`src/rtl/pixel_burst_writer_pkg.sv`:
```
// pixel_burst_writer_pkg: shared FSM encoding and frame geometry for the frame-buffer write/read/VGA blocks.
package pixel_burst_writer_pkg;
  typedef enum logic {COLLECT = 1'b0, WRITE = 1'b1} state_t;
  localparam int PIX_W = 24;
  localparam int BURST_LEN = 8;
  localparam int DEF_FRAME_PIXELS = 307200;
  localparam int DEF_ADDR_WIDTH = 19;
endpackage

```
`src/rtl/pixel_line_buffer.sv`:
```
// pixel_line_buffer: 8-slot pixel gather buffer with fill mask; full/rd_data already reflect a same-cycle write.
module pixel_line_buffer
  import pixel_burst_writer_pkg::*;
(
  input  logic             clock,
  input  logic             neg_reset,
  input  logic             we,
  input  logic             clr,
  input  logic [2:0]       wr_slot,
  input  logic [PIX_W-1:0] wr_data,
  input  logic [2:0]       rd_idx,
  output logic [PIX_W-1:0] rd_data,
  output logic             full
);
  logic [PIX_W-1:0] mem [BURST_LEN];
  logic [BURST_LEN-1:0] mask, hit;
  assign hit = we ? BURST_LEN'(1) << wr_slot : '0;
  assign full = &(mask | hit);
  // bypass so the first word can be presented in the same edge that captures the last pixel
  assign rd_data = (we && wr_slot == rd_idx) ? wr_data : mem[rd_idx];
  always_ff @(posedge clock)
    if (we) mem[wr_slot] <= wr_data;
  always_ff @(posedge clock or negedge neg_reset)
    if (!neg_reset) mask <= '0;
    else mask <= clr ? '0 : mask | hit;
endmodule

```
`src/rtl/pixel_burst_writer.sv`:
```
// pixel_burst_writer: gathers 8 RGB pixels and writes them as a req/ack burst into the frame buffer.
// Define PIXEL_BURST_WRITER_CHECKSUM_EN to add a per-frame XOR checksum output.
module pixel_burst_writer
  import pixel_burst_writer_pkg::*;
#(
  parameter int PIXELS_PER_BURST = BURST_LEN,
  parameter int ADDR_WIDTH = DEF_ADDR_WIDTH,
  parameter int FRAME_PIXELS = DEF_FRAME_PIXELS
) (
  input  logic                  clock,
  input  logic                  neg_reset,
  input  logic                  pix_valid,
  input  logic [7:0]            RED_values_IN,
  input  logic [7:0]            GREEN_values_IN,
  input  logic [7:0]            BLUE_values_IN,
  input  logic [2:0]            pix_slot,
  output logic                  pix_ready,
  output logic                  mem_wr_en,
  output logic [ADDR_WIDTH-1:0] mem_wr_addr,
  output logic [PIX_W-1:0]      mem_wr_data,
  input  logic                  mem_wr_ack,
  output logic                  frame_done
`ifdef PIXEL_BURST_WRITER_CHECKSUM_EN
  ,
  output logic [PIX_W-1:0]      frame_checksum
`endif
);
  state_t state, state_n;
  logic [2:0] idx, idx_n, rd_idx;
  logic [ADDR_WIDTH-1:0] base, base_n, addr_n;
  logic [PIX_W-1:0] data_n, rd_data;
  logic accept, full, ack, last, wrap, en_n, ready_n, done_n;
  assign accept = pix_valid && pix_ready;
  assign ack = mem_wr_en && mem_wr_ack;
  assign last = ack && idx == 3'(PIXELS_PER_BURST - 1);
  assign wrap = base == ADDR_WIDTH'(FRAME_PIXELS - PIXELS_PER_BURST);
  assign rd_idx = idx + {2'b0, state == WRITE};
  pixel_line_buffer u_buf (
    .clock, .neg_reset, .we(accept), .clr(last), .wr_slot(pix_slot),
    .wr_data({RED_values_IN, GREEN_values_IN, BLUE_values_IN}),
    .rd_idx, .rd_data, .full
  );
  always_comb begin
    state_n = state;
    idx_n = idx;
    base_n = base;
    en_n = 1'b0;
    addr_n = '0;
    data_n = '0;
    done_n = 1'b0;
    if (state == COLLECT) begin
      state_n = full ? WRITE : COLLECT;
      en_n = full;
      addr_n = full ? base : '0;
      data_n = full ? rd_data : '0;
    end else if (last) begin
      state_n = COLLECT;
      idx_n = '0;
      base_n = wrap ? '0 : base + ADDR_WIDTH'(PIXELS_PER_BURST);
      done_n = wrap;
    end else begin
      en_n = 1'b1;
      idx_n = ack ? idx + 3'd1 : idx;
      addr_n = ack ? mem_wr_addr + ADDR_WIDTH'(1) : mem_wr_addr;
      data_n = ack ? rd_data : mem_wr_data;
    end
    // one idle cycle after a burst before pixels are taken again
    ready_n = state == COLLECT && state_n == COLLECT;
  end
  always_ff @(posedge clock or negedge neg_reset)
    if (!neg_reset) begin
      state <= COLLECT;
      idx <= '0;
      base <= '0;
      pix_ready <= 1'b1;
      mem_wr_en <= 1'b0;
      mem_wr_addr <= '0;
      mem_wr_data <= '0;
      frame_done <= 1'b0;
    end else begin
      state <= state_n;
      idx <= idx_n;
      base <= base_n;
      pix_ready <= ready_n;
      mem_wr_en <= en_n;
      mem_wr_addr <= addr_n;
      mem_wr_data <= data_n;
      frame_done <= done_n;
    end
`ifdef PIXEL_BURST_WRITER_CHECKSUM_EN
  logic [PIX_W-1:0] run_xor;
  always_ff @(posedge clock or negedge neg_reset)
    if (!neg_reset) begin
      run_xor <= '0;
      frame_checksum <= '0;
    end else if (ack) begin
      run_xor <= done_n ? '0 : run_xor ^ mem_wr_data;
      if (done_n) frame_checksum <= run_xor ^ mem_wr_data;
    end
`endif
endmodule

```
`config.mk`:
```
export PLATFORM = ihp-sg13g2
export DESIGN_NAME = pixel_burst_writer
export DESIGN_NICKNAME = d
export VERILOG_FILES = /design/src/rtl/pixel_burst_writer_pkg.sv /design/src/rtl/pixel_line_buffer.sv /design/src/rtl/pixel_burst_writer.sv
export SDC_FILE = /design/constraint.sdc
export NUM_CORES = 1
export LEC_CHECK = 0
export ABC_AREA = 1
export BUFFER_PORTS_ARGS = -buffer_cell sg13g2_buf_2
export CAP_MARGIN = 20
export CORE_UTILIZATION = 61
export DETAILED_ROUTE_END_ITERATION = 8
export GPL_TIMING_DRIVEN = 0
export PLACE_DENSITY = 0.81
export SLEW_MARGIN = 20
export SYNTH_ARGS = -nofsm -noshare
export SYNTH_HDL_FRONTEND = slang
export SYNTH_HIERARCHICAL = 1
export SYNTH_SLANG_ARGS = --single-unit
```
`constraint.sdc`:
```
create_clock -name clock -period 1.8 [get_ports clock]
set_input_delay 0.09 -clock clock [delete_from_list [all_inputs] [get_ports clock]]
set_output_delay 0.09 -clock clock [all_outputs]
set_load 0.02 [all_outputs]
```
==> results.txt, run 1 <==
Status: complete, but fails checks
Failing checks: negative setup slack
Pin count of the biggest net entering global routing: 9
Max-fanout violation count: 0
Rel. slew slack: 0.851
Dpl hpwl: 46.7 mm
Setup crit end kind: register
Worst-Skew Late Latency: 0.32 ns
CP startpoint kind: register
Effective utilization at floorplan: 0.617
Final Max Slew Viols: 0
Post-Synthesis Cells: 1,654
Place WS: -0.763 ns
First-pass GRT wire length: 90.4 mm
Core Area: 40,500 µm²
GRT Util Overall: 0.142
Crit path buf inv count: 7
WP data arrival: 1.98 ns
DRC viols: 0
Die width: 237 µm
Clock Pin Slew Worst Setup and Hold Paths: 0.03 ns
# diodes: 0
Pwr Density: 963 nW/µm²
Layout area overhead: 22.2%
Final hold vios: 0
Post-Syn Area: 25,000 µm²
Pre-Repair DR Iteration Count: 5
Tightest Pin Transition: 0.372 ns
Crit share post-route: 1.00
Cts bufs inserted: 43
Post-synthesis sequential area ratio: 0.519
Htree depth: 3
Register Area: 13,000 µm²
Ratio of cells with drive above 1 in the final layout: 0.156
Worst path required time: 1.98 ns
Overall power: 29.4 mW
Min Tclk post-route: 1.81 ns
Ys Warns: 4
P_leak: 842 nW
Initial antenna violation count: 0
Placer's final routability congestion estimate: 0.466
Kind of critical path: register to register
GR Overflow Total: 0
RSZ-0062 raised after global routing: true
Routed Antenna Nets: 0
Crit-path cells: nand2_2 -> nor3_2 -> nand4_1 -> nor3_2 -> nand3_1 -> buf_1 -> buf_1 -> buf_1 -> buf_1 -> buf_1 -> buf_1 -> nor2_1 -> inv_1 -> nand2_1 -> nand3_1 -> a22oi_1
Mean Syn Cell Area: 15.1 µm²
#FFs+latches synth: 265
Count of different cell masters after synthesis: 31
Wirelength, routed: 61.7 mm
Max Cap Viol: 0
CP delay by family, top: simple AND/OR/NAND/NOR gates
Tap cells: 0
Routed WL per cell: 29.3 µm
Layout Nets: 2,129
Crit-path max FO: 4
Hold WS: 0.0349 ns
Vias in the first global route: 12,000
Clk sink count: 265
Min-delay worst type: input pin to register
Port buffer count: 76
F_max: 0.554 GHz
FP Rows: 53
Root Driver: buf_8
DR iter-0 viols: 1,082
CP dominant cell by count: buf_1
Ports: 77
Fill count: 1,786
Crit-path max cell delay: 0.19 ns
Die H: 237 µm
Multi-input combinational cell area: 9080 µm²
Die area: 56,400 µm²
Final setup viols: 1
Drt via density: 6.00
Longest Clk Path Bufs: 3
Final WS setup: -0.00583 ns
TritonCTS clock tree: done
Maximum VDD drop: 0.0242 V
CP max-delay cell: dfrbpq_2
Worst clock skew: 0.00909 ns
Vias after detailed routing: 12,600
==> cell usage after synthesis (all sizes together) <==
| library cell | count | share of area |
|---|---|---|
| nor2 | 43 | 0.013 |
| buf | 104 | 0.067 |
| xnor2 | 10 | 0.0058 |
| dfrbpq | 265 | 0.52 |
| nand2b | 48 | 0.017 |
| nand4 | 5 | 0.0022 |
| and3 | 1 | 0.00051 |
| nor3 | 11 | 0.0054 |
| mux2 | 1 | 0.00073 |
| nor4 | 2 | 0.00087 |
| or2 | 1 | 0.00036 |
| inv | 228 | 0.052 |
| nand3 | 166 | 0.060 |
| or3 | 1 | 0.00051 |
| a22oi | 15 | 0.0065 |
| tiehi | 1 | 0.00029 |
| nand2 | 435 | 0.13 |
| a21oi | 58 | 0.021 |
| nor2b | 33 | 0.012 |
| xor2 | 3 | 0.0017 |
| o21ai | 223 | 0.081 |
==> worst register-to-register path, stage by stage (launching register included) <==
cell and delay [ns]:
dfrbpq_2 0.19, nand2_2 0.07, nor3_2 0.14, nand4_1 0.17, nor3_2 0.16, nand3_1 0.16, buf_1 0.12, buf_1 0.08
buf_1 0.06, buf_1 0.06, buf_1 0.07, buf_1 0.08, nor2_1 0.06, inv_1 0.05, nand2_1 0.04, nand3_1 0.07
a22oi_1 0.09
==> what timing repair did <==
item                                   CTS  global route
endpoints found under the hold margin    1             0
resized for setup                       48            56
pin swaps                                9            34
setup endpoints to repair               37            37
setup buffers                            8            21
hold buffers                             1             0
==> placed cells by master, fill, tap and decap left out, types with 6 or more instances in the layout <==
cell / synthesis / final
inv_1: 221 / 218
nor2_2: 5 / 9
buf_1: 17 / 108
nand3_1: 166 / 166
tiehi: 1 / 192
nand2_2: 38 / 42
inv_2: 4 / 8
o21ai_1: 223 / 223
nor3_1: 6 / 6
xnor2_1: 10 / 10
a22oi_1: 15 / 15
buf_2: 30 / 122
dfrbpq_1: 265 / 261
nand2_1: 397 / 393
buf_16: 7 / 49
a21oi_1: 58 / 55
nor2_1: 38 / 34
buf_8: 26 / 49
nand2b_1: 48 / 48
buf_4: 24 / 33
nor2b_1: 33 / 32
==> flip-flops by register name, indices dropped and copies added (netlist names) <==
register     cells
mem_wr_data     24
idx              3
pix_ready        1
frame_done       1
mem_wr_addr     19
mem_wr_en        1
u_buf/mem      192
u_buf/mask       8
base            16
==> stage by stage <==
step                cell area [µm²]   util  std cells  TNS [ns]
floorplan                     26400      -       1845         0
global placement              27100  0.669       1921     -9.73
detailed placement            27800  0.687       2025    -16.92
CTS                           30100  0.743       2083         0
global route                  30500  0.754       2104    -0.604
finish                        30500  0.754       2104  -0.00583
==> routing by layer <==
| layer | vias up | track usage | wire, µm |
|---|---|---|---|
| Metal1 | 6170 | - | - |
| Metal2 | 5798 | 0.351 | 30100 |
| Metal3 | 652 | 0.224 | 26600 |
| Metal4 | 10 | 0.00819 | 4910 |
| Metal5 | - | 0 | 96 |
==> worst paths after layout <==
path                                               end                  startpoint  cells after the start  slack, ns
hold reg to reg              u_buf/mem[0][9]$_DFFE_PP_   u_buf/mem[0][9]$_DFFE_PP_                      2       0.29
min in group asynchronous          pix_ready$_DFF_PN1_                   neg_reset                      3       0.38
setup reg to reg           mem_wr_addr[12]$_DFFE_PN0P_  mem_wr_addr[1]$_DFFE_PN0P_                     16     -0.006
setup / recovery           mem_wr_addr[12]$_DFFE_PN0P_  mem_wr_addr[1]$_DFFE_PN0P_                     16     -0.006
hold / removal             mem_wr_data[20]$_DFFE_PN0P_            RED_values_IN[4]                      5       0.03
max in group asynchronous         base[18]$_DFFE_PN0P_                   neg_reset                      5       0.86
==> cell type report <==
class                           instances  area share
Tie cell                              192      0.0456
Multi-Input combinational cell       1056       0.297
Clock buffer                           50      0.0678
Timing Repair Buffer                  210      0.0663
Inverter                              228      0.0429
Clock inverter                          1    0.000178
Buffer                                102      0.0545
Sequential cell                       265       0.425
==> logic make-up after synthesis <==
kind of cell | Yosys count | share of synthesized area
simple gates | 746 | 0.245
xor+xnor | 13 | 0.00755
flops | 265 | 0.519
compound gates | 296 | 0.108
buf+inv | 332 | 0.119
other cells | 1 | 0.000290
mux | 1 | 0.000726
==> power by group <==
part           internal (mW)  switching, mW
clock                   3.66           1.83
sequential              11.1          0.771
combinational           5.01           7.03
No activity file was read; power rests on OpenSTA's default activity.
==> run 2, diff against run 1 <==
--- a/config.mk
+++ b/config.mk
@@ -5,13 +5,13 @@
 export SDC_FILE = /design/constraint.sdc
 export NUM_CORES = 1
 export LEC_CHECK = 0
-export ABC_AREA = 1
 export BUFFER_PORTS_ARGS = -buffer_cell sg13g2_buf_2
 export CAP_MARGIN = 20
-export CORE_UTILIZATION = 61
+export CORE_ASPECT_RATIO = 1.5
+export CORE_UTILIZATION = 60
 export DETAILED_ROUTE_END_ITERATION = 8
 export GPL_TIMING_DRIVEN = 0
-export PLACE_DENSITY = 0.81
+export PLACE_DENSITY = 0.8
 export SLEW_MARGIN = 20
 export SYNTH_ARGS = -nofsm -noshare
 export SYNTH_HDL_FRONTEND = slang
==> run 2 against run 1 <==
  * The flow now finishes without violations
  * Synthesized cell count down 39%
  * Via count down 26%
  * Sequential share of layout area is 1.6 points higher
  * Global-route usage fell by 2.3 points
  * First-iteration DRC count shrank 35%
  * Wire length shrank 20%
  * Critical endpoint is now mem_wr_data[13]$_DFFE_PN0P_
  * Non-clock buffer count fell by 19
  * Fmax rose by 1.4%
==> results.txt, run 2 <==
Final Max Slew Viols: 0
Place WS: -1.40 ns
Top reg by flops: u_buf/mem
Setup crit end kind: register
Clk sink count: 265
Placer's final routability congestion estimate: 0.476
GR Overflow Total: 0
Top-count cell post-synth: dfrbpq_1
Initial antenna violation count: 0
Rel. slew slack: 0.818
FF-to-FF path depth: 13
Ratio of cells with drive above 1 in the final layout: 0.163
Top post-synthesis cells by area: dfrbpq_1 55%, mux2_1 15%, mux4_1 7.8%, buf_8 2.8%, nand2_1 2.2%
Drt via density: 6.41
Max-fanout violation count: 0
Wirelength, routed: 49.1 mm
Min-delay worst type: input pin to register
Placed cell areas: 26,000 µm²
Effective utilization at floorplan: 0.612
Leading area contributor after synthesis: dfrbpq_1
Die H: 277 µm
Layout Nets: 1,479
F_max: 0.561 GHz
Max FFs per register: 192
Pwr Density: 945 nW/µm²
Worst hold path stage count: 2
Area share of the largest cell type after synthesis: 0.552
Die area: 54,500 µm²
FP Rows: 63
# diodes: 0
Fin util: 0.766
Hold WS: 0.0266 ns
P_int: 20.9 mW
Sw Pwr: 6.89 mW
Status: completed
Worst-Skew Late Latency: 0.31 ns
Worst clock skew: 0.00724 ns
Min Tclk post-route: 1.78 ns
Max Cap Viol: 0
GRT Util Overall: 0.119
Core Area: 38,400 µm²
Maximum VDD drop: 0.00997 V
Final cell count without fillers: 1,454
Post-layout instance area: 29,400 µm²
RSZ-0062 raised after global routing: true
Post-Synthesis Cells: 1,015
P_leak: 832 nW
Die width: 197 µm
Placed cells: 1,348
Commonest non-fill, non-tap cell in the layout: dfrbpq_1
WP data arrival: 1.95 ns
Vias after detailed routing: 9,323
CP startpoint kind: register
Htree depth: 3
Final hold vios: 0
TritonCTS clock tree: done
Hold endpoint: u_buf/mem[7][8]$_DFFE_PP_
Mean Syn Cell Area: 23.2 µm²
Port buffer count: 50
Routed WL per cell: 33.8 µm
Fill count: 1,398
DRC viols: 0
Clk pwr share: 0.196
#FFs+latches synth: 265
Wl on Metal2: 26.9 mm
Routed Antenna Nets: 0
Kind of critical path: register to register
Ys Warns: 4
Pin count of the biggest net entering global routing: 9
Sw frac: 0.248
Final WS setup: 0.0189 ns
Post-synthesis sequential area ratio: 0.552
Most frequent cells in the layout: 264 x dfrbpq_1, 195 x mux2_1, 192 x tiehi
Worst path required time: 1.97 ns
Final setup viols: 0
Pre-Repair DR Iteration Count: 5
Worst r2r src: pix_ready$_DFF_PN1_
Hold path start: GREEN_values_IN[0]
Synth cell count leaders: 265 x dfrbpq_1, 195 x mux2_1, 72 x nand2_1, 56 x a21oi_1, 48 x mux4_1
Layout area overhead: 25.2%
Dpl hpwl: 35.3 mm
Crit-path max FO: 8
First-pass GRT wire length: 73.7 mm
Tap cells: 0
Count of different cell masters after synthesis: 35
Vias in the first global route: 9,579
Top flop regs: u_buf/mem x192, mem_wr_data x24, mem_wr_addr x19
Crit share post-route: 0.989
Cts bufs inserted: 43
Metal4 WL: 3.04 mm
Routed wl Metal3: 19.2 mm
Clock Pin Slew Worst Setup and Hold Paths: 0.02 ns
Logic pwr share: 0.359
FF-to-FF setup slack: 0.02 ns
Sequential cell fraction of total power: 0.445
Ys flop type: dfrbpq_1
DR iter-0 viols: 708
Post-Syn Area: 23,500 µm²
Root Driver: buf_8
Longest Clk Path Bufs: 3
FF-to-FF End: mem_wr_data[13]$_DFFE_PN0P_
Top sig layer: Metal5
Ports: 77
Tightest Pin Transition: 0.455 ns
[run 2: worst max-delay path: stages, from the launching register on]
cell,delay (ns)
dfrbpq_1,0.18
nor2b_2,0.10
buf_2,0.11
nor2b_2,0.12
buf_8,0.09
a21oi_2,0.07
nor4_2,0.14
and4_2,0.22
nor2b_2,0.16
buf_8,0.11
nor2_2,0.07
buf_8,0.10
buf_16,0.08
o21ai_1,0.09
[run 2: area by class of cell]
type	count	area [µm²]	area share
plain buffers	93	1420	0.0483
clock buffers	50	2070	0.0704
clock inverters	1	5.44	0.000185
inverters	17	92.5	0.00314
multi-input cells	636	9260	0.314
flip-flops and latches	265	13000	0.441
tie cells	192	1390	0.0473
repair buffers	200	2210	0.0750
[run 2: worst max-delay path by stage]
stage                                       end  slack, ns                start  depth (start not counted)
global placement    mem_wr_data[13]$_DFFE_PN0P_      -0.27  mem_wr_en$_DFF_PN0_                         13
detailed placement  mem_wr_data[14]$_DFFE_PN0P_      -1.40  mem_wr_en$_DFF_PN0_                         16
floorplan            mem_wr_data[3]$_DFFE_PN0P_       0.09  mem_wr_en$_DFF_PN0_                         13
global route        mem_wr_data[13]$_DFFE_PN0P_      -0.09  pix_ready$_DFF_PN1_                         13
finish              mem_wr_data[13]$_DFFE_PN0P_       0.02  pix_ready$_DFF_PN1_                         13
CTS                 mem_wr_data[13]$_DFFE_PN0P_      -0.03  mem_wr_en$_DFF_PN0_                         17
[run 2: what timing repair did]
action / 4_1_cts / 5_1_grt
endpoints found under the setup margin: 36 / 34
hold endpoints to repair: 22 / 0
pin swaps: 14 / 16
hold buffers: 23 / 0
resized for setup: 107 / 27
setup buffers: 26 / 17
cloned: 0 / 0
[run 2: stage by stage]
step	total power, mW	TNS [ns]
floorplan	18.6	0
global route	28.8	-1.56
global placement	20.3	-6.00
CTS	27.5	-0.134
finish	27.8	0
detailed placement	21.0	-30.56
[run 2: kinds of logic (layout without fill, tap and decap cells)]
family,after synthesis,count (layout),share of synthesized area
flip-flops,265,265,0.552
AND/OR/NAND/NOR,255,255,0.0975
multiplexers,244,244,0.229
AO/OA/AOI/OAI,116,116,0.0471
buffers and inverters,113,361,0.0606
XOR/XNOR,21,21,0.0130
other,1,192,0.000309
[run 2: power groups by stage]
| stage | clock network, mW | registers (mW) | logic [mW] |
|---|---|---|---|
| 6_report | 5.45 | 12.4 | 9.97 |
| 5_1_grt | 5.66 | 12.6 | 10.6 |
| 4_1_cts | 5.45 | 12.4 | 9.70 |
| 3_5_place_dp | 0 | 12.4 | 8.59 |
| 3_3_place_gp | 0 | 12.3 | 7.99 |
| 2_1_floorplan | 0 | 12.2 | 6.38 |
[run 2: per-layer routing]
layer | GRT usage | vias up
Metal5 | 0 | -
Metal4 | 0.00997 | 8
Metal3 | 0.163 | 350
Metal2 | 0.321 | 4378
Metal1 | - | 4587
==> run 3, diff against run 2 <==
--- a/config.mk
+++ b/config.mk
@@ -11,7 +11,9 @@
 export CORE_UTILIZATION = 60
 export DETAILED_ROUTE_END_ITERATION = 8
 export GPL_TIMING_DRIVEN = 0
+export MAX_ROUTING_LAYER = Metal4
 export PLACE_DENSITY = 0.8
+export REMOVE_ABC_BUFFERS = 1
 export SLEW_MARGIN = 20
 export SYNTH_ARGS = -nofsm -noshare
 export SYNTH_HDL_FRONTEND = slang
==> run 3 against run 2 <==
  * The flow now finishes with violations (negative setup slack)
  * Setup slack worse by 0.023 ns
  * Via count is 0.32% higher
  * Sequential power hardly changed
  * Clock skew is 0.0025 ns higher
  * Global-route usage is 3.6 points higher
  * Non-clock buffer count is 43 lower
  * Worst hold slack better by 0.049 ns
  * Critical path depth is 1 higher
  * Wire length is 1.5% lower
  * Final cell count is 3.0% lower
  * Sequential share of layout area is 1.3 points higher
  * Count of clock-buffer cells in the layout stayed put
  * Critical path type unchanged
  * Largest cell class unchanged
==> results.txt, run 3 (synthesis results as in run 2) <==
Status: complete, but fails checks
Failing checks: negative setup slack
Rel. slew slack: 0.818
# diodes: 0
F_max: 0.554 GHz
Vias after detailed routing: 9,353
Crit share post-route: 1.00
Crit-path max cell delay: 0.21 ns
Port buffer count: 76
Min-delay worst type: input pin to register
Pre-Repair DR Iteration Count: 5
Root Driver: buf_8
Max Cap Viol: 0
Fin util: 0.744
Final WS setup: -0.00381 ns
Placer's final routability congestion estimate: 0.583
Initial antenna violation count: 0
Worst path required time: 1.96 ns
Worst clock skew: 0.00971 ns
Routed Antenna Nets: 0
Vias in the first global route: 9,214
Fin Setup TNS: -0.00381 ns
Ports: 77
FP Rows: 63
GRT Util Overall: 0.155
Final Max Slew Viols: 0
Layout area overhead: 21.6%
Commonest non-fill, non-tap cell in the layout: dfrbpq_1
Crit-path cells: buf_8 -> buf_16 -> nand3_1 -> xnor2_1 -> buf_8 -> buf_16 -> xnor2_1 -> nand4_1 -> buf_4 -> buf_8 -> buf_4 -> a21oi_1 -> nand2_1 -> o21ai_1
Wirelength, routed: 48.4 mm
Hold path start: GREEN_values_IN[3]
Maximum VDD drop: 0.0532 V
Die area: 54,500 µm²
Max-fanout violation count: 0
Dpl hpwl: 32.8 mm
Crit path from: mem_wr_en$_DFF_PN0_
Die width: 197 µm
CP startpoint kind: register
First-pass GRT wire length: 69.8 mm
Most frequent cells in the layout: 264 x dfrbpq_1, 195 x mux2_1, 192 x tiehi
RSZ-0062 raised after global routing: true
Min Tclk post-route: 1.80 ns
Clk sink count: 265
Crit-path max FO: 8
Tap cells: 0
Final hold vios: 0
Pwr Density: 940 nW/µm²
Layout Nets: 1,436
WP data arrival: 1.96 ns
Pin count of the biggest net entering global routing: 9
Setup crit end kind: register
GR Overflow Total: 0
Drt via density: 6.63
Top flop regs: u_buf/mem x192, mem_wr_data x24, mem_wr_addr x19
Kind of critical path: register to register
Htree depth: 3
TritonCTS clock tree: done
Clock Pin Slew Worst Setup and Hold Paths: 0.03 ns
Top reg by flops: u_buf/mem
CP dominant cell by count: buf_8
Tightest Pin Transition: 0.455 ns
Effective utilization at floorplan: 0.612
CP max-delay cell: dfrbpq_2
Worst-Skew Late Latency: 0.30 ns
Final setup viols: 1
DRC viols: 0
Routed WL per cell: 34.3 µm
Ratio of cells with drive above 1 in the final layout: 0.161
Worst r2r src: mem_wr_en$_DFF_PN0_
Max FFs per register: 192
Overall power: 26.9 mW
Core Area: 38,400 µm²
Die H: 277 µm
Cts bufs inserted: 43
DR iter-0 viols: 691
Longest Clk Path Bufs: 3
P_leak: 867 nW
-- run 3: cell count changes in the layout (fill, tap and decap cells not counted), moves of 2 or more --
cell,previous run,this run
nor2_2,2,9
a21oi_2,20,18
nor2b_1,28,30
buf_2,69,87
nor2b_2,9,7
dlygate4sd3_1,23,9
a21oi_1,36,38
buf_4,23,11
buf_8,47,31
buf_16,51,48
buf_1,130,114
nor2_1,40,33
-- run 3: area by class of cell --
class / instances / area, µm²
clock inverters: 1 / 5.44
inverters: 17 / 92.5
repair buffers: 250 / 2760
clock buffers: 50 / 2070
tie cells: 192 / 1390
multi-input cells: 636 / 9270
flip-flops and latches: 265 / 13000
fillers: 1420 / 9830
-- run 3: per-layer routing --
layer	share of wire	wire length [µm]	track usage
Metal4	0.066	3180	0.00413
Metal5	0	0	-
Metal2	0.54	26200	0.303
Metal3	0.39	19000	0.157
-- run 3: critical path: cells and delay by family (launching register included) --
kind	cells	cell delay (ns)
buffers and inverters	7	0.70
xor gates and xnor gates	2	0.24
and+or+nand+nor	3	0.31
DFF	1	0.21
AOI/OAI and AO/OA	2	0.21
-- run 3: repair_timing --
item,CTS,global route
pin swaps,9,23
setup buffers,12,22
setup endpoints to repair,41,33
gates resized for setup,81,71
hold buffers,9,0
endpoints found under the hold margin,9,0
-- run 3: path summary, 6_finish.rpt --
kind	end	slack, ns	cells past startpoint
min in group asynchronous	mem_wr_data[4]$_DFFE_PN0P_	0.38	2
hold / removal	mem_wr_data[11]$_DFFE_PN0P_	0.08	5
hold reg to reg	mem_wr_data[0]$_DFFE_PN0P_	0.28	2
setup reg to reg	mem_wr_data[2]$_DFFE_PN0P_	-0.004	14
max in group asynchronous	pix_ready$_DFF_PN1_	0.56	5
setup / recovery	mem_wr_data[2]$_DFFE_PN0P_	-0.004	14
-- run 3: through the flow --
step / cell area [µm²] / setup WS [ns] / hold WS [ns] / instances
final: 28600 / -0.00381 / 0.0757 / 1411
after CTS: 27900 / -0.0128 / 0.0501 / 1391
after floorplan: 23600 / -3.38 / 0.187 / 1110
after global placement: 24200 / -6.06 / 0.271 / 1186
after global routing: 28600 / -0.133 / 0.0530 / 1411
after detailed placement: 25200 / -1.18 / 0.277 / 1323
-- run 3: report_power, final --
group	total, mW	switching, mW	internal, mW
Sequential	12.4	0.975	11.4
Clock	5.48	1.81	3.66
Combinational	8.97	3.71	5.27
